This design was run with modified .lib files in place of the original ASAP7 PDK's. Gate delays, capacitances and power were changed (see the excerpt below), so these are not the results of the original ASAP7. The PDK's .lef, .gds and wire RC files are unchanged.

$ cat src/rtl/dmem_arb_pkg.sv
// Shared types and constants for the data-memory port arbiter.
package dmem_arb_pkg;

  typedef enum logic [1:0] {
    IDLE  = 2'b00,
    LOCK0 = 2'b01,
    LOCK1 = 2'b10
  } arbState_t;

  localparam logic PORT_CPU = 1'b0;
  localparam logic PORT_DBG = 1'b1;

endpackage

$ cat src/rtl/dmem_arb_pick.sv
// Combinational winner select for the data-memory arbiter.
// rrPtr names the port favoured when both request in IDLE.
module dmem_arb_pick
  import dmem_arb_pkg::*;
(
  input  logic      req0,
  input  logic      req1,
  input  arbState_t state,
  input  logic      rrPtr,
  output logic      gnt0,
  output logic      gnt1,
  output logic      owner
);

  // Grant the owner while locked, otherwise resolve conflicts through rrPtr
  always_comb begin
    gnt0  = 1'b0;
    gnt1  = 1'b0;
    owner = PORT_CPU;
    case (state)
      LOCK0: begin
        gnt0 = req0;
      end
      LOCK1: begin
        gnt1  = req1;
        owner = PORT_DBG;
      end
      default: begin
        if (req0 && req1) begin
          owner = rrPtr;
          gnt0  = (rrPtr == PORT_CPU);
          gnt1  = (rrPtr == PORT_DBG);
        end else if (req1) begin
          gnt1  = 1'b1;
          owner = PORT_DBG;
        end else begin
          gnt0 = req0;
        end
      end
    endcase
  end

endmodule

$ cat src/rtl/dmem_port_arbiter.sv
// Two-port arbiter in front of a single-port data memory (CPU = port 0,
// debug/loader = port 1). Optional round-robin IDLE arbitration is enabled
// by defining DMEM_ARB_RR_EN; the default build uses fixed priority to port 0.
module dmem_port_arbiter
  import dmem_arb_pkg::*;
#(
  parameter int DATA_W = 32,
  parameter int ADDR_W = 16,
  parameter int CNT_W  = 16
) (
  input  logic              sysCLK,
  input  logic              resetN,
  input  logic              req0,
  input  logic              req1,
  input  logic              we0,
  input  logic              we1,
  input  logic              lock0,
  input  logic              lock1,
  input  logic [ADDR_W-1:0] addr0,
  input  logic [ADDR_W-1:0] addr1,
  input  logic [DATA_W-1:0] wdata0,
  input  logic [DATA_W-1:0] wdata1,
  output logic              gnt0,
  output logic              gnt1,
  output logic              rvalid0,
  output logic              rvalid1,
  output logic [DATA_W-1:0] rdata0,
  output logic [DATA_W-1:0] rdata1,
  output logic [ADDR_W-1:0] memAddr,
  output logic [DATA_W-1:0] memDataW,
  output logic              memRW,
  input  logic [DATA_W-1:0] memDataR,
  output logic [CNT_W-1:0]  stallCnt
);

  function automatic logic [CNT_W-1:0] satInc(input logic [CNT_W-1:0] v);
    return (&v) ? v : v + {{(CNT_W-1){1'b0}}, 1'b1};
  endfunction

  arbState_t state;
  arbState_t stateNext;
  logic      pickGnt0;
  logic      pickGnt1;
  logic      owner;
  logic      rrPtr;
  logic      vld_p1;
  logic      owner_p1;
  logic      stall;

  dmem_arb_pick uPick (
    .req0  (req0),
    .req1  (req1),
    .state (state),
    .rrPtr (rrPtr),
    .gnt0  (pickGnt0),
    .gnt1  (pickGnt1),
    .owner (owner)
  );

  // Grants are forced low while reset is asserted
  assign gnt0 = pickGnt0 & resetN;
  assign gnt1 = pickGnt1 & resetN;

`ifdef DMEM_ARB_RR_EN
  // After any grant, favour the other port on the next conflict
  always_ff @(posedge sysCLK or negedge resetN) begin
    if (!resetN)
      rrPtr <= PORT_CPU;
    else if (gnt0 || gnt1)
      rrPtr <= ~owner;
  end
`else
  assign rrPtr = PORT_CPU;
`endif

  // State register
  always_ff @(posedge sysCLK or negedge resetN) begin
    if (!resetN)
      state <= IDLE;
    else
      state <= stateNext;
  end

  // Next state: enter a lock on a locked grant, leave when owner releases or drops req
  always_comb begin
    stateNext = state;
    case (state)
      IDLE: begin
        if (gnt0 && lock0)
          stateNext = LOCK0;
        else if (gnt1 && lock1)
          stateNext = LOCK1;
      end
      LOCK0: begin
        if (!req0 || !lock0)
          stateNext = IDLE;
      end
      LOCK1: begin
        if (!req1 || !lock1)
          stateNext = IDLE;
      end
      default: stateNext = IDLE;
    endcase
  end

  // Steer the winner onto the memory port; idle bus is all zeros
  always_comb begin
    memAddr  = '0;
    memDataW = '0;
    memRW    = 1'b0;
    if (gnt0) begin
      memAddr  = addr0;
      memDataW = wdata0;
      memRW    = we0;
    end else if (gnt1) begin
      memAddr  = addr1;
      memDataW = wdata1;
      memRW    = we1;
    end
  end

  // ---- stage p1: read return, keyed by the owner tag captured at grant ----
  always_ff @(posedge sysCLK or negedge resetN) begin
    if (!resetN) begin
      vld_p1   <= 1'b0;
      owner_p1 <= PORT_CPU;
    end else begin
      vld_p1   <= (gnt0 & ~we0) | (gnt1 & ~we1);
      owner_p1 <= owner;
    end
  end

  assign rvalid0 = vld_p1 & (owner_p1 == PORT_CPU);
  assign rvalid1 = vld_p1 & (owner_p1 == PORT_DBG);
  assign rdata0  = rvalid0 ? memDataR : '0;
  assign rdata1  = rvalid1 ? memDataR : '0;

  assign stall = (req0 & ~gnt0) | (req1 & ~gnt1);

  // Count cycles where some requester is held off, saturating at all-ones
  always_ff @(posedge sysCLK or negedge resetN) begin
    if (!resetN)
      stallCnt <= '0;
    else if (stall)
      stallCnt <= satInc(stallCnt);
  end

endmodule

$ cat config.mk
export PLATFORM = asap7
export DESIGN_NAME = dmem_port_arbiter
export DESIGN_NICKNAME = d
export VERILOG_FILES = /design/src/rtl/dmem_arb_pkg.sv /design/src/rtl/dmem_arb_pick.sv /design/src/rtl/dmem_port_arbiter.sv
export SDC_FILE = /design/constraint.sdc
export NUM_CORES = 1
export LEC_CHECK = 0
export BUFFER_PORTS_ARGS = -buffer_cell BUFx3_ASAP7_75t_R
export CORE_MARGIN = 0.5
export CORE_UTILIZATION = 41
export CORNER = TC
export DETAILED_ROUTE_END_ITERATION = 10
export GPL_TIMING_DRIVEN = 0
export PLACE_DENSITY = 0.93
export SYNTH_ARGS = -nofsm -noshare
export SYNTH_HDL_FRONTEND = slang
export SYNTH_HIERARCHICAL = 1
export SYNTH_MINIMUM_KEEP_SIZE = 0
export SYNTH_SLANG_ARGS = --single-unit
export TC_NLDM_LIB_FILES = /design/modified/asap7sc7p5t_AO_RVT_TT_nldm_211120.lib /design/modified/asap7sc7p5t_INVBUF_RVT_TT_nldm_220122.lib /design/modified/asap7sc7p5t_OA_RVT_TT_nldm_211120.lib /design/modified/asap7sc7p5t_SIMPLE_RVT_TT_nldm_211120.lib /design/modified/asap7sc7p5t_SEQ_RVT_TT_nldm_220123.lib
$ cat constraint.sdc
# times in ps, capacitances in fF
create_clock -name sysCLK -period 385 [get_ports sysCLK]
set_input_delay 19.25 -clock sysCLK [delete_from_list [all_inputs] [get_ports sysCLK]]
set_output_delay 19.25 -clock sysCLK [all_outputs]
set_load 1 [all_outputs]
$ cat asap7_excerpts/config.mk
# From asap7/config.mk (excerpt)
# The design's config.mk overrides what is set with ?=.
export DONT_USE_CELLS          = *x1p*_ASAP7* *xp*_ASAP7*
export DONT_USE_CELLS          += SDF* ICG*
export IO_PLACER_H             ?= M4
export IO_PLACER_V             ?= M5
export MIN_ROUTING_LAYER       ?= M2
export MIN_CLK_ROUTING_LAYER   ?= M4
export MAX_ROUTING_LAYER       ?= M7
$ cat asap7_excerpts/tech.lef
# From asap7/lef/asap7_tech_1x_201209.lef (excerpt)
LAYER M1
  TYPE ROUTING ;
  DIRECTION VERTICAL ;
  PITCH 0.036 ;
  WIDTH 0.018 ;
END M1
LAYER M2
  TYPE ROUTING ;
  DIRECTION HORIZONTAL ;
  WIDTH 0.018 ;
  PITCH 0.045 0.036 ;
END M2
LAYER M3
  TYPE ROUTING ;
  DIRECTION VERTICAL ;
  PITCH 0.036 ;
  WIDTH 0.018 ;
END M3
LAYER M4
  TYPE ROUTING ;
  DIRECTION HORIZONTAL ;
  PITCH 0.048 ;
  WIDTH 0.024 ;
END M4
LAYER M5
  TYPE ROUTING ;
  DIRECTION VERTICAL ;
  PITCH 0.048 ;
  WIDTH 0.024 ;
END M5
LAYER M6
  TYPE ROUTING ;
  DIRECTION HORIZONTAL ;
  PITCH 0.064 ;
  WIDTH 0.032 ;
END M6
LAYER M7
  TYPE ROUTING ;
  DIRECTION VERTICAL ;
  PITCH 0.064 ;
  WIDTH 0.032 ;
  TYPE ROUTING ;
  DIRECTION VERTICAL ;
END M7
# From asap7/lef/asap7sc7p5t_28_R_1x_220121a.lef (excerpt)
SITE asap7sc7p5t
  CLASS CORE ;
  SIZE 0.054 BY 0.270 ;
END asap7sc7p5t
$ cat asap7_excerpts/setRC.tcl
# From asap7/setRC.tcl (excerpt)
# Resistance in kohm and capacitance in fF, per um of wire. Final timing uses extracted values instead.
set_layer_rc -layer M2 -resistance 4.62311E-02 -capacitance 1.84542E-01
set_layer_rc -layer M3 -resistance 3.63251E-02 -capacitance 1.53955E-01
set_layer_rc -layer M4 -resistance 2.03083E-02 -capacitance 1.89434E-01
set_layer_rc -layer M5 -resistance 1.93005E-02 -capacitance 1.71593E-01
set_layer_rc -layer M6 -resistance 1.18619E-02 -capacitance 1.76146E-01
set_layer_rc -layer M7 -resistance 1.25311E-02 -capacitance 1.47030E-01
set_wire_rc -signal -resistance 3.23151E-02 -capacitance 1.73323E-01
set_wire_rc -clock -resistance 5.13971E-02 -capacitance 1.44549E-01
$ cat asap7_excerpts/modified/cells.lib
/* Modified .lib (not the original ASAP7 values) */
/* Excerpt of the modified library that the flow read. Cells: for some kinds of gate, the type with
   the most instances after synthesis of run 1. It also covers part of the worst setup path after
   synthesis of run 1. Delay tables are given for some arcs of that path, cut to the rows and
   columns near its slews and loads. Of an arc's conditions, only those that set its delay on the
   path are kept. Further tables are examples, with their first few index points only. All files
   have the units and conditions of the first. Everything else is left out. */
/* /design/modified/asap7sc7p5t_AO_RVT_TT_nldm_211120.lib (modified) */
library (asap7sc7p5t_AO_RVT_TT_nldm_211120) {
  delay_model : table_lookup;
  capacitive_load_unit (1,ff);
  leakage_power_unit : "1pW";
  time_unit : "1ps";
  voltage_unit : "1V";
  input_threshold_pct_fall : 50;
  input_threshold_pct_rise : 50;
  nom_voltage : 0.7;
  output_threshold_pct_fall : 50;
  output_threshold_pct_rise : 50;
  slew_lower_threshold_pct_fall : 10;
  slew_lower_threshold_pct_rise : 10;
  slew_upper_threshold_pct_fall : 90;
  slew_upper_threshold_pct_rise : 90;
  lu_table_template (delay_template_7x7_x1) {
    variable_1 : input_net_transition;
    variable_2 : total_output_net_capacitance;
  }
  power_lut_template (power_template_7x7_x1) {
    variable_1 : input_transition_time;
    variable_2 : total_output_net_capacitance;
  }
  cell (AO32x1_ASAP7_75t_R) {
    area : 0.11664;
    leakage_power () {
      value : 76.1267;
    }
    pin (Y) {
      direction : output;
      function : "(A1 * A2 * A3) + (B1 * B2)";
      max_capacitance : 46.08;
      timing () {
        related_pin : "B2";
        timing_sense : positive_unate;
        timing_type : combinational;
        when : "(A1 * A2 * !A3 * B1)";
        cell_fall (delay_template_7x7_x1) {
          index_1 ("5, 10, 20");
          index_2 ("0.72, 1.44");
          values ( \
            "18.3305, 20.5528", \
            "19.274, 21.4755", \
            "21.2627, 23.4714" \
          );
        }
      }
      internal_power () {
        related_pin : "B2";
        when : "(!A1 * !A2 * !A3 * B1)";
        rise_power (power_template_7x7_x1) {
          index_1 ("5, 10, 20");
          index_2 ("0.72, 1.44");
          values ( \
            "0.101706, 0.105394", \
            "0.0992069, 0.102853", \
            "0.0953725, 0.098096" \
          );
        }
      }
    }
    pin (A1) {
      direction : input;
      capacitance : 0.411967;
    }
    pin (A2) {
      direction : input;
      capacitance : 0.341835;
    }
    pin (A3) {
      direction : input;
      capacitance : 0.381568;
    }
    pin (B1) {
      direction : input;
      capacitance : 0.363302;
    }
    pin (B2) {
      direction : input;
      capacitance : 0.328929;
    }
  }
}
/* /design/modified/asap7sc7p5t_INVBUF_RVT_TT_nldm_220122.lib (modified) */
library (asap7sc7p5t_INVBUF_RVT_TT_nldm_211120) {
  lu_table_template (delay_template_7x7_x1) {
    variable_1 : input_net_transition;
    variable_2 : total_output_net_capacitance;
  }
  power_lut_template (power_template_7x7_x1) {
    variable_1 : input_transition_time;
    variable_2 : total_output_net_capacitance;
  }
  cell (BUFx2_ASAP7_75t_R) {
    area : 0.0729;
    leakage_power () {
      value : 98.2267;
    }
    pin (Y) {
      direction : output;
      function : "A";
      max_capacitance : 92.16;
      timing () {
        related_pin : "A";
        timing_sense : positive_unate;
        timing_type : combinational;
        cell_fall (delay_template_7x7_x1) {
          index_1 ("5, 10, 20");
          index_2 ("2.88, 5.76, 11.52");
          values ( \
            "12.6954, 15.8005, 21.5106", \
            "13.7026, 16.808, 22.5184", \
            "15.8233, 18.8891, 24.6598" \
          );
        }
      }
      internal_power () {
        related_pin : "A";
        rise_power (power_template_7x7_x1) {
          index_1 ("5, 10");
          index_2 ("1.44, 2.88, 5.76");
          values ( \
            "0.15989, 0.167536, 0.17444", \
            "0.156536, 0.163547, 0.171367" \
          );
        }
      }
    }
    pin (A) {
      direction : input;
      capacitance : 0.480851;
    }
  }
  cell (INVx1_ASAP7_75t_R) {
    area : 0.04374;
    leakage_power () {
      value : 47.5777;
    }
    pin (Y) {
      direction : output;
      function : "!A";
      max_capacitance : 46.08;
      timing () {
        related_pin : "A";
        timing_sense : negative_unate;
        timing_type : combinational;
        cell_rise (delay_template_7x7_x1) {
          index_1 ("5, 10, 20");
          index_2 ("0.72, 1.44, 2.88, 5.76");
          values ( \
            "4.835, 6.88887, 10.9028, 18.8829", \
            "6.08955, 8.13113, 12.119, 20.1166", \
            "8.11524, 10.688, 14.8152, 22.7203" \
          );
        }
      }
    }
    pin (A) {
      direction : input;
      capacitance : 0.471145;
    }
  }
}
/* /design/modified/asap7sc7p5t_OA_RVT_TT_nldm_211120.lib (modified) */
library (asap7sc7p5t_OA_RVT_TT_nldm_211120) {
  lu_table_template (delay_template_7x7_x1) {
    variable_1 : input_net_transition;
    variable_2 : total_output_net_capacitance;
  }
  cell (OAI21x1_ASAP7_75t_R) {
    area : 0.11664;
    leakage_power () {
      value : 144.288;
    }
    pin (Y) {
      direction : output;
      function : "(!A1 * !A2) + (!B)";
      max_capacitance : 46.08;
      timing () {
        related_pin : "A1";
        timing_sense : negative_unate;
        timing_type : combinational;
        cell_rise (delay_template_7x7_x1) {
          index_1 ("5, 10, 20");
          index_2 ("0.72, 1.44, 2.88");
          values ( \
            "5.68238, 7.24977, 10.3605", \
            "6.51673, 8.09985, 11.2302", \
            "8.24736, 9.91265, 13.0539" \
          );
        }
      }
    }
    pin (A1) {
      direction : input;
      capacitance : 0.856548;
    }
    pin (A2) {
      direction : input;
      capacitance : 0.733423;
    }
    pin (B) {
      direction : input;
      capacitance : 0.963031;
    }
  }
}
/* /design/modified/asap7sc7p5t_SIMPLE_RVT_TT_nldm_211120.lib (modified) */
library (asap7sc7p5t_SIMPLE_RVT_TT_nldm_211120) {
  lu_table_template (delay_template_7x7_x1) {
    variable_1 : input_net_transition;
    variable_2 : total_output_net_capacitance;
  }
  cell (AND2x2_ASAP7_75t_R) {
    area : 0.08748;
    leakage_power () {
      value : 82.3823;
    }
    pin (Y) {
      direction : output;
      function : "(A * B)";
      max_capacitance : 92.16;
      timing () {
        related_pin : "A";
        timing_sense : positive_unate;
        timing_type : combinational;
        cell_rise (delay_template_7x7_x1) {
          index_1 ("5, 10, 20");
          index_2 ("1.44, 2.88");
          values ( \
            "13.1465, 15.5707", \
            "13.9659, 16.3828", \
            "15.5278, 17.9405" \
          );
        }
      }
    }
    pin (A) {
      direction : input;
      capacitance : 0.401161;
    }
    pin (B) {
      direction : input;
      capacitance : 0.436847;
    }
  }
  cell (MAJx2_ASAP7_75t_R) {
    area : 0.13122;
    leakage_power () {
      value : 208.439;
    }
    pin (Y) {
      direction : output;
      function : "(A * B) + (A * C) + (B * C)";
      max_capacitance : 92.16;
      timing () {
        related_pin : "B";
        timing_sense : positive_unate;
        timing_type : combinational;
        when : "(!A * C)";
        cell_rise (delay_template_7x7_x1) {
          index_1 ("10, 20");
          index_2 ("1.44, 2.88");
          values ( \
            "23.5038, 26.9115", \
            "26.3668, 29.759" \
          );
        }
      }
    }
    pin (A) {
      direction : input;
      capacitance : 0.496023;
    }
    pin (B) {
      direction : input;
      capacitance : 0.935999;
    }
    pin (C) {
      direction : input;
      capacitance : 0.795978;
    }
  }
  cell (NAND2x1_ASAP7_75t_R) {
    area : 0.08748;
    leakage_power () {
      value : 89.4108;
    }
    pin (Y) {
      direction : output;
      function : "(!A) + (!B)";
      max_capacitance : 46.08;
      timing () {
        related_pin : "A";
        timing_sense : negative_unate;
        timing_type : combinational;
        cell_rise (delay_template_7x7_x1) {
          index_1 ("5, 10, 20");
          index_2 ("0.72, 1.44, 2.88");
          values ( \
            "9.23562, 11.8738, 17.0193", \
            "10.7623, 13.4871, 18.6154", \
            "14.0181, 16.6915, 21.8834" \
          );
        }
      }
    }
    pin (A) {
      direction : input;
      capacitance : 0.821852;
    }
    pin (B) {
      direction : input;
      capacitance : 0.821975;
    }
  }
  cell (NOR2x1_ASAP7_75t_R) {
    area : 0.08748;
    leakage_power () {
      value : 41.0314;
    }
    pin (Y) {
      direction : output;
      function : "(!A * !B)";
      max_capacitance : 46.08;
    }
    pin (A) {
      direction : input;
      capacitance : 0.89121;
    }
    pin (B) {
      direction : input;
      capacitance : 0.90529;
    }
  }
  cell (NOR2x2_ASAP7_75t_R) {
    area : 0.1458;
    pin (Y) {
      direction : output;
      function : "(!A * !B)";
      max_capacitance : 92.16;
      timing () {
        related_pin : "B";
        timing_sense : negative_unate;
        timing_type : combinational;
        cell_fall (delay_template_7x7_x1) {
          index_1 ("10, 20");
          index_2 ("2.88, 5.76");
          values ( \
            "9.88516, 14.0253", \
            "12.7033, 17.0141" \
          );
        }
      }
    }
    pin (A) {
      direction : input;
      capacitance : 1.7184;
    }
    pin (B) {
      direction : input;
      capacitance : 1.82524;
    }
  }
  cell (OR3x1_ASAP7_75t_R) {
    area : 0.08748;
    leakage_power () {
      value : 106.689;
    }
    pin (Y) {
      direction : output;
      function : "(A) + (B) + (C)";
      max_capacitance : 46.08;
    }
    pin (A) {
      direction : input;
      capacitance : 0.603339;
    }
    pin (B) {
      direction : input;
      capacitance : 0.564123;
    }
    pin (C) {
      direction : input;
      capacitance : 0.564415;
    }
  }
  cell (OR4x1_ASAP7_75t_R) {
    area : 0.10206;
    pin (Y) {
      direction : output;
      function : "(A) + (B) + (C) + (D)";
      max_capacitance : 46.08;
      timing () {
        related_pin : "D";
        timing_sense : positive_unate;
        timing_type : combinational;
        cell_fall (delay_template_7x7_x1) {
          index_1 ("5, 10");
          index_2 ("0.72, 1.44");
          values ( \
            "23.4714, 26.0767", \
            "24.1181, 26.7154" \
          );
        }
      }
    }
    pin (A) {
      direction : input;
      capacitance : 0.608098;
    }
    pin (B) {
      direction : input;
      capacitance : 0.562892;
    }
    pin (C) {
      direction : input;
      capacitance : 0.558733;
    }
    pin (D) {
      direction : input;
      capacitance : 0.578577;
    }
  }
  cell (TIEHIx1_ASAP7_75t_R) {
    area : 0.04374;
    leakage_power () {
      value : 0.569941;
    }
    pin (H) {
      direction : output;
      function : "1";
    }
  }
  cell (XNOR2x2_ASAP7_75t_R) {
    area : 0.16038;
    leakage_power () {
      value : 125.365;
    }
    pin (Y) {
      direction : output;
      function : "(A * B) + (!A * !B)";
      max_capacitance : 92.16;
      timing () {
        related_pin : "B";
        timing_sense : negative_unate;
        timing_type : combinational;
        when : "!A";
        cell_rise (delay_template_7x7_x1) {
          index_1 ("5, 10");
          index_2 ("1.44, 2.88");
          values ( \
            "23.4067, 26.1478", \
            "24.682, 27.4048" \
          );
        }
      }
    }
    pin (A) {
      direction : input;
      capacitance : 0.710038;
    }
    pin (B) {
      direction : input;
      capacitance : 0.686454;
    }
  }
}
/* /design/modified/asap7sc7p5t_SEQ_RVT_TT_nldm_220123.lib (modified) */
library (asap7sc7p5t_SEQ_RVT_TT_nldm_220123) {
  lu_table_template (delay_template_7x7) {
    variable_1 : input_net_transition;
    variable_2 : total_output_net_capacitance;
  }
  power_lut_template (passive_power_template_7x1) {
    variable_1 : input_transition_time;
  }
  cell (DFFASRHQNx1_ASAP7_75t_R) {
    area : 0.37908;
    leakage_power () {
      value : 181.79;
    }
    pin (QN) {
      direction : output;
      function : "IQN";
      max_capacitance : 46.08;
      timing () {
        related_pin : "CLK";
        timing_sense : non_unate;
        timing_type : rising_edge;
        cell_rise (delay_template_7x7) {
          index_1 ("5, 10");
          index_2 ("0.72, 1.44");
          values ( \
            "44.6188, 49.1312", \
            "46.1193, 50.6302" \
          );
        }
      }
    }
    pin (CLK) {
      direction : input;
      capacitance : 0.45827;
      internal_power () {
        when : "(!D * !RESETN * !SETN * !QN)";
        rise_power (passive_power_template_7x1) {
          index_1 ("5, 10, 20");
          values ( \
            "0.256333, 0.253544, 0.248859" \
          );
        }
      }
    }
    pin (D) {
      direction : input;
      capacitance : 0.556062;
    }
    pin (RESETN) {
      direction : input;
      capacitance : 0.732392;
    }
    pin (SETN) {
      direction : input;
      capacitance : 1.06866;
    }
    ff (IQN,IQNN) {
      clear : "!SETN";
      clocked_on : "CLK";
      next_state : "!D";
      preset : "!RESETN";
    }
  }
}
# results with the modified .lib
==> The excerpt's cells in the synthesized netlist of run 1 <==
{ "synth_cells_by_type": {"columns": ["cell", "count", "total_area_um2"], "rows": [
  ["BUFx2", 76, 5.540],
  ["AO32x1", 51, 5.949],
  ["AND2x2", 40, 3.499],
  ["INVx1", 26, 1.137],
  ["DFFASRHQNx1", 20, 7.582],
  ["XNOR2x2", 8, 1.283],
  ["OR3x1", 8, 0.700],
  ["NOR2x1", 7, 0.612],
  ["OAI21x1", 5, 0.583],
  ["OR4x1", 5, 0.510],
  ["MAJx2", 2, 0.262],
  ["NOR2x2", 1, 0.146],
  ["NAND2x1", 1, 0.087],
  ["TIEHIx1", 1, 0.044],
  ["types not in the excerpt (14)", 58, 5.526],
  ["total", 309, 33.461]
]} }

==> Slew, load and delay along the worst setup path after synthesis of run 1 <==
No wires, ideal clock.
{ "synth_path_start": {"path_kind": "register to register", "launch_clock_arrival_ps": 0.0} }
{ "synth_arcs": {"columns": ["cell", "arc", "edges", "input_transition_ps", "output_load_fF", "cell_delay_ps"], "rows": [
  ["DFFASRHQNx1", "CLK -> QN", "rise -> rise", 0.0, 1.39, 47.3],
  ["INVx1", "A -> Y", "rise -> fall", 22.4, 0.94, 8.1],
  ["INVx1", "A -> Y", "fall -> rise", 8.5, 2.29, 10.1],
  ["MAJx2", "B -> Y", "rise -> rise", 15.8, 1.83, 26.1],
  ["NOR2x2", "B -> Y", "rise -> fall", 13.1, 3.28, 11.3],
  ["INVx1", "A -> Y", "fall -> rise", 14.2, 1.31, 8.8],
  ["AOI22x1", "B2 -> Y", "rise -> fall", 10.8, 0.77, 7.3],
  ["AO32x1", "B2 -> Y", "fall -> fall", 9.2, 0.48, 18.4],
  ["BUFx2", "A -> Y", "fall -> fall", 6.6, 3.47, 13.7],
  ["OR4x1", "D -> Y", "fall -> fall", 9.6, 0.61, 23.7],
  ["XNOR2x2", "B -> Y", "fall -> rise", 8.6, 0.56, 22.6]
]} }
{ "synth_capture": {"arrival_ps": 197.3, "required_ps": 368.8, "setup_slack_ps": 171.5} }

# results with the modified .lib
==> out/results.txt, run 1 <==
Synth cell types: 28
Drc violations: 0
Largest net degree at the start of global routing: 21
Status: completed
M2 GRT Util: 0.254
Register area share after synthesis: 0.227
Syn Std Cell Area: 33.5 µm²
Die Span X: 10.0 µm
Crit-path max FO: 10
Routed length per placed instance: 1.79 µm
Fraction of registers with async set or reset after synthesis: 1.00
Max VDD drop: 0.00181 V
DIE AREA: 101 µm²
M4 usage: 0.0765
Tot GR Track Use: 0.138
Core Area: 79.9 µm²
Avg Synthesized Cell Area: 0.108 µm²
Antenna Nets Post-Route: 0
Drt initial violations: 98
Hold Fails Final Rpt: 0
CTS Buf Count: 3
Cts repair resizes: 0
# diodes: 0
Rows: 33
First-pass GRT wire length: 1800 µm
Yosys warns: 33
Via density: 6.21
Critical R2R Launch: state[0]$_DFFE_PN0P_
Initial Util: 0.419
Most frequent cells in the layout: BUFx3, BUFx2, AO32x1, AND2x2, AND3x1
Pre-antenna DRT Iters: 4
Fmax: 3750 MHz
Most common cell after layout, fill and taps aside: BUFx3
Data required, critical path: 366 ps
Synth Flop Type: DFFASRHQNx1
R2R Path End: stallCnt[4]$_DFFE_PN0P_
GPL Wtd Cong: 0.623
Number of synthesized register bits: 20
Max-Cap Viols: 0
Port bufs: 268
Vias in the first global route: 4,001
Drt total wl: 1210 µm
Die Ht: 10.0 µm
Power per standard cell area: 5100 nW/µm²
Worst Skew: 3.13 ps
Hold crit path type: in2async
Critical Path Sink Type: output pin
Design Area, Final: 60.4 µm²
Post-DP HPWL: 1070 µm
H-tree levels: 1
Startpoint types: flop
Slew Limit Headroom: 0.843
Clk Latency, worst-skew pair: 27 ps
RSZ-0062 raised after global routing: no
Final setup vio count: 0
Crit path kind: reg2out
Crit. Startpoint: state[0]$_DFFE_PN0P_
Via count: 4,178
Fraction of layout cells with a size suffix above 1: 0.682
Clock root buffer: BUFx2
Slew @ Worst Pin: 50.4 ps
Top Usage Layer GRT: M3
P&R area growth vs syn: 80.4%
Post-Synthesis Cells: 309
M3 usage: 0.286
R2R Setup Slk: 154 ps
Setup_tns: 0 ps
Grt total ovfl: 0
Clock Pin Slew Worst Setup and Hold Paths: 21 ps
Arrival @ worst endpoint: 247 ps
Leak: 0.0460 µW
R2R depth: 10
CTS tree: built
Nets: 744
Tcrit/Tclk final: 0.693
Final slew viol count: 0
Minimum clock period after layout: 267 ps
DP Area: 59.8 µm²
I/O pin cnt: 269
Clock sink count: 20
CP endpoint: memRW
Maximum root-to-sink buffer count: 2
[power by group]
group / switching [µW] / total, µW / internal [µW]
Clock: 18.0 / 26.1 / 8.03
Combinational: 72.5 / 191 / 119
Sequential: 15.9 / 90.4 / 74.5
[kinds of logic (layout without fill, tap and decap cells)]
family | count (synthesis) | count (layout) | share of synthesized area
simple gates | 105 | 105 | 0.283
buf+inv | 104 | 380 | 0.206
compound gates | 67 | 67 | 0.231
flops | 20 | 20 | 0.227
xor+xnor | 9 | 9 | 0.0436
fa+ha+maj | 2 | 2 | 0.00784
other cells | 2 | 24 | 0.00261
[final cells by class]
| cell class | instances | area, µm² |
|---|---|---|
| multi-input combinational | 183 | 18.9 |
| sequential | 20 | 7.58 |
| tie | 24 | 1.05 |
| clock inverter | 1 | 0.0583 |
| clock buffer | 3 | 0.219 |
| buffer | 77 | 5.69 |
| tap | 66 | 1.92 |
| timing repair buffer | 272 | 23.7 |
| fill | 437 | 19.5 |
| inverter | 27 | 1.20 |
[Yosys cell counts (5+ instances only)]
cell type | instances | area, µm²
AND3x1 | 36 | 3.15
BUFx2 | 76 | 5.54
AND2x2 | 40 | 3.50
OR4x1 | 5 | 0.510
AO32x1 | 51 | 5.95
INVx1 | 26 | 1.14
XNOR2x2 | 8 | 1.28
DFFASRHQNx1 | 20 | 7.58
OR3x1 | 8 | 0.700
OAI21x1 | 5 | 0.583
NOR2x1 | 7 | 0.612
[worst min path at each step]
stage	end	depth (start not counted)
after CTS	state[1]$_DFFE_PN0P_	3
final	state[0]$_DFFE_PN0P_	3
after global placement	stallCnt[6]$_DFFE_PN0P_	1
after detailed placement	stallCnt[1]$_DFFE_PN0P_	1
after global routing	state[0]$_DFFE_PN0P_	3
after floorplan	owner_p1$_DFF_PN0_	0
[sequential cells by signal (all words and copies together), names as in the netlist]
signal	count
owner_p1	1
stallCnt	16
state	2
vld_p1	1
[critical path, cell delays in order, from the launching register on]
cell and delay (ps):
DFFASRHQNx1 57, INVx1 10, INVx1 10, MAJx2 30, NOR2x2 14, INVx1 9, AND2x2 16, BUFx2 16
BUFx2 16, AO32x1 20, BUFx2 10, BUFx3 10
[metrics by stage]
step	utilization	hold WS [ps]	power (µW)	worst slack, ps	std cells
final	0.756	5.81	308	118	673
after global routing	0.756	3.78	319	107	673
after CTS	0.756	6.30	308	119	673
after detailed placement	0.749	17.0	282	153	665
after global placement	0.749	17.0	279	152	665
after floorplan	-	0.838	193	172	331
[layer usage]
layer | wire length (µm) | part of all wire | vias to the layer above
M1 | - | - | 1622
M2 | 350 | 0.29 | 1993
M3 | 539 | 0.45 | 425
M4 | 206 | 0.17 | 136
M5 | 109 | 0.090 | 2
M6 | 0 | 0 | 0
M7 | 0 | 0 | -
[what timing repair did]
action,in CTS,in global routing
hold buffers,4,0
endpoints found under the hold margin,22,0
setup buffers,0,0
Note: power is estimated with default switching activity, not from simulation.
==> run 2, diff against run 1 <==
Settings changed: CORE_UTILIZATION 41 to 38, PLACE_DENSITY 0.93 to 0.87.
Clock period 385 ps to 250 ps, I/O delays scaled along.
# results with the modified .lib
==> out/results.txt, run 2 (synthesis gave the netlist of run 1 again) <==
Status: completed
DIE AREA: 108 µm²
CTS tree: built
Pwr Total: 474 µW
Drt total wl: 1240 µm
Initial Util: 0.390
Die Span X: 10.4 µm
Most common cell after layout, fill and taps aside: BUFx3
Biggest regs: stallCnt x16, state x2
Final core occ: 0.708
Maximum root-to-sink buffer count: 2
Via count: 4,239
FF+latch area: 7.58 µm²
Clock root buffer: BUFx2
GPL Wtd Cong: 0.617
Max VDD drop: 0.00329 V
Core Area: 85.8 µm²
Via density: 6.25
Drt initial violations: 92
Nets: 748
Crit path kind: reg2out
Power per standard cell area: 7810 nW/µm²
Rows: 34
Tot GR Track Use: 0.135
CTS Buf Count: 3
Fmax: 4220 MHz
Startpoint types: flop
Leak: 0.0464 µW
Hold Worst Slack: 0.743 ps
Final slew viol count: 0
Fraction of layout cells with a size suffix above 1: 0.685
Data required, critical path: 238 ps
Die Ht: 10.4 µm
Clock sink count: 20
# diodes: 0
Largest net degree at the start of global routing: 21
Clk Latency, worst-skew pair: 26 ps
Arrival @ worst endpoint: 224 ps
Max reg flops: 16
Worst Skew: 2.54 ps
First-pass GRT wire length: 1920 µm
H-tree levels: 1
Slew @ Worst Pin: 53.1 ps
Design Area, Final: 60.7 µm²
Minimum clock period after layout: 237 ps
Crit-path max FO: 19
Routed length per placed instance: 1.83 µm
RSZ-0062 raised after global routing: no
Post-DP HPWL: 1080 µm
Grt total ovfl: 0
Tcrit/Tclk final: 0.947
Area of the multi-input gates: 18.9 µm²
Slew Limit Headroom: 0.834
Port bufs: 268
Pre-antenna DRT Iters: 4
P&R area growth vs syn: 81.5%
Antenna Nets Post-Route: 0
Hold Fails Final Rpt: 0
Clock Pin Slew Worst Setup and Hold Paths: 19 ps
Critical Path Sink Type: output pin
Vias in the first global route: 4,138
Most frequent cells in the layout: BUFx3, BUFx2, AO32x1, AND2x2, AND3x1
Setup_tns: 0 ps
DP Area: 59.9 µm²
I/O pin cnt: 269
R2R depth: 10
Final setup vio count: 0
Fillers: 490
Top reg by flops: stallCnt
Hold crit path type: in2async
Drc violations: 0
Max-Cap Viols: 0
[run 2: cell count changes in the layout (fill, tap and decap cells not counted)]
cell	previous run	this run
BUFx3	268	272
INVx1	26	25
[run 2: per-layer routing]
| metal | global-route usage | vias up | routed length (µm) |
|---|---|---|---|
| M6 | 0 | 0 | 0 |
| M1 | - | 1629 | - |
| M7 | 0 | - | 0 |
| M4 | 0.0958 | 135 | 241 |
| M2 | 0.247 | 2032 | 351 |
| M5 | 0.0394 | 0 | 77 |
| M3 | 0.275 | 443 | 568 |
[run 2: metrics by stage]
step	worst slack [ps]	std cells
floorplan	36.5	331
global placement	25.3	667
detailed placement	23.6	667
CTS	4.21	677
global route	5.54	678
finish	13.3	678
[run 2: cell type report]
| type | instances | area share |
|---|---|---|
| repair buffers | 277 | 0.398 |
| clock buffers | 3 | 0.00360 |
| flip-flops and latches | 20 | 0.125 |
| multi-input cells | 183 | 0.311 |
| plain buffers | 76 | 0.0924 |
| tie cells | 24 | 0.0173 |
| well taps | 68 | 0.0327 |
| inverters | 27 | 0.0199 |
[run 2: what timing repair did]
| action | in CTS | in global routing |
|---|---|---|
| gates resized for setup | 0 | 1 |
| hold buffers | 5 | 0 |
| pin swaps | 1 | 0 |
| setup endpoints to repair | 10 | 10 |
| endpoints found under the hold margin | 22 | 0 |
| setup buffers | 2 | 2 |
[run 2: worst max-delay path, cell delays in order (launching register included)]
cell         delay [ps]
DFFASRHQNx1          53
INVx1                12
INVx2                 8
MAJx2                28
NOR2x2               10
INVx1                 7
AND2x2               16
BUFx2                19
AO32x1               23
BUFx2                11
BUFx3                 9
[run 2: power by group]
part,internal (µW),leakage [µW],total [µW],switching (µW)
Combinational,184,0.0440,298,113
Sequential,115,0.00223,140,24.9
Clock,11.7,0.000147,37.3,25.6
Total,311,0.0464,474,163
[run 2: path summary, 6_finish.rpt]
path	slack [ps]	end	from
max	13	memAddr[12]	state[0]$_DFFE_PN0P_
min	0.7	stallCnt[14]$_DFFE_PN0P_	resetN
min in group sysCLK	2	state[0]$_DFFE_PN0P_	lock0
max reg2reg	35	stallCnt[4]$_DFFE_PN0P_	state[0]$_DFFE_PN0P_
min reg2reg	45	stallCnt[15]$_DFFE_PN0P_	stallCnt[14]$_DFFE_PN0P_
max in group asynchronous	231	owner_p1$_DFF_PN0_	resetN
==> run 3, diff against run 2 <==
Clock period 250 ps to 260 ps, I/O delays scaled along.
# results with the modified .lib
==> out/results.txt, run 3 (synthesis gave the netlist of run 1 again) <==
# diodes: 0
Rows: 34
Critical Path Sink Type: output pin
Drt initial violations: 101
Setup_tns: 0 ps
Fraction of layout cells with a size suffix above 1: 0.685
Dpl cells: 667
Startpoint types: flop
RSZ-0062 raised after global routing: no
Worst-path cell chain: INVx1 > INVx2 > MAJx2 > NOR2x2 > INVx1 > AND2x2 > BUFx2 > BUFx2 > AO32x1 > BUFx2 > BUFx3
Via density: 6.24
Slew Limit Headroom: 0.832
CP endpoint: memRW
Largest net degree at the start of global routing: 21
Final setup vio count: 0
Tot GR Track Use: 0.134
Pre-antenna DRT Iters: 5
Core Area: 85.8 µm²
Worst path depth: 11
Leak: 0.0462 µW
Fillers: 486
Drc violations: 0
Maximum root-to-sink buffer count: 2
R2R Path End: stallCnt[4]$_DFFE_PN0P_
Fmax: 3980 MHz
Power per standard cell area: 7510 nW/µm²
I/O pin cnt: 269
GPL Wtd Cong: 0.617
DIE AREA: 108 µm²
Biggest regs: stallCnt x16, state x2
Arrival @ worst endpoint: 238 ps
Worst Skew: 2.69 ps
Critical R2R Launch: state[1]$_DFFE_PN0P_
First-pass GRT wire length: 1920 µm
Grt total ovfl: 0
Initial Util: 0.390
Max-Cap Viols: 0
Crit path max-delay cell type: DFFASRHQNx1
Slew @ Worst Pin: 53.8 ps
Clock root buffer: BUFx2
P&R area growth vs syn: 81.2%
Vias in the first global route: 4,128
Most frequent cells in the layout: BUFx3, BUFx2, AO32x1, AND2x2, AND3x1
Crit-path max FO: 10
Port bufs: 268
R2R Setup Slk: 40 ps
Worst path buffer plus inverter count: 7
CTS Buf Count: 3
CP top delay family: buffers and inverters
Status: completed
Drt total wl: 1230 µm
Final slew viol count: 0
Pwr Total: 455 µW
Via count: 4,223
Data required, critical path: 247 ps
Die Ht: 10.4 µm
Antenna Nets Post-Route: 0
CP peak stage delay: 55 ps
CTS tree: built
Top reg by flops: stallCnt
Clk Latency, worst-skew pair: 26 ps
Die Span X: 10.4 µm
Minimum clock period after layout: 251 ps
Crit path kind: reg2out
Most common cell after layout, fill and taps aside: BUFx3
Max VDD drop: 0.00315 V
Non-Filler Instances: 677
Critical Path Most Common Cell: BUFx2
Routed length per placed instance: 1.81 µm
Crit. Startpoint: state[0]$_DFFE_PN0P_
Clock Pin Slew Worst Setup and Hold Paths: 19 ps
Max reg flops: 16
Hold Fails Final Rpt: 0
Tcrit/Tclk final: 0.966
R2R depth: 9
Hold crit path type: in2async
Hold Worst Slack: 0.528 ps
H-tree levels: 1
Clock sink count: 20
Nets: 747
Post-DP HPWL: 1080 µm
-- run 3: cell count changes in the layout (fill, tap and decap cells not counted) --
cell,delta
BUFx2,+1
BUFx3,-2
-- run 3: how the worst min path moves through the flow --
stage                                     to  cells past startpoint   start
finish              stallCnt[14]$_DFFE_PN0P_                      3  resetN
global route        stallCnt[14]$_DFFE_PN0P_                      3  resetN
CTS                     state[1]$_DFFE_PN0P_                      3   lock1
detailed placement   stallCnt[6]$_DFFE_PN0P_                      1  resetN
global placement     stallCnt[5]$_DFFE_PN0P_                      1  resetN
floorplan                 owner_p1$_DFF_PN0_                      0  resetN
-- run 3: through the flow --
step                       util  worst slack (ps)  cell area [µm²]
final                     0.707              8.95             60.6
after floorplan               -              46.5             34.4
after global routing      0.707             0.465             60.6
after detailed placement  0.698              33.1             59.9
after global placement    0.698              34.8             59.9
after CTS                 0.704              1.77             60.4
-- run 3: worst reg2reg max path: cells and delay by family, from the launching register on --
kind / cells / stage delay (ps)
flops: 1 / 56
buf+inv: 3 / 39
simple gates: 2 / 36
xor+xnor: 1 / 23
fa+ha+maj: 1 / 26
compound gates: 2 / 27
-- run 3: report_power, final --
| part | internal [µW] | leakage [µW] | switching (µW) |
|---|---|---|---|
| Combinational | 177 | 0.0438 | 108 |
| Clock | 11.2 | 0.000147 | 24.6 |
| Sequential | 110 | 0.00223 | 24.0 |
| Total | 299 | 0.0462 | 157 |
-- run 3: what timing repair did --
| item | in CTS | in global routing |
|---|---|---|
| endpoints found under the setup margin | 0 | 10 |
| resized for setup | 0 | 1 |
| setup buffers | 0 | 2 |
| hold buffers | 4 | 1 |
| endpoints found under the hold margin | 22 | 1 |
-- run 3: area by class of cell --
cell class | instances | area, µm² | area share
plain buffers | 77 | 5.69 | 0.0938
multi-input cells | 183 | 18.9 | 0.312
tie cells | 24 | 1.05 | 0.0173
clock buffers | 3 | 0.219 | 0.00361
inverters | 27 | 1.21 | 0.0200
repair buffers | 275 | 24.0 | 0.396
flip-flops and latches | 20 | 7.58 | 0.125
well taps | 68 | 1.98 | 0.0327
-- run 3: metal layers --
layer / wire, µm / GRT usage / share of wire
M2: 343 / 0.248 / 0.28
M3: 561 / 0.273 / 0.46
M4: 243 / 0.0958 / 0.20
M5: 78 / 0.0394 / 0.064
M6: 0 / 0 / 0
M7: 0 / 0 / 0
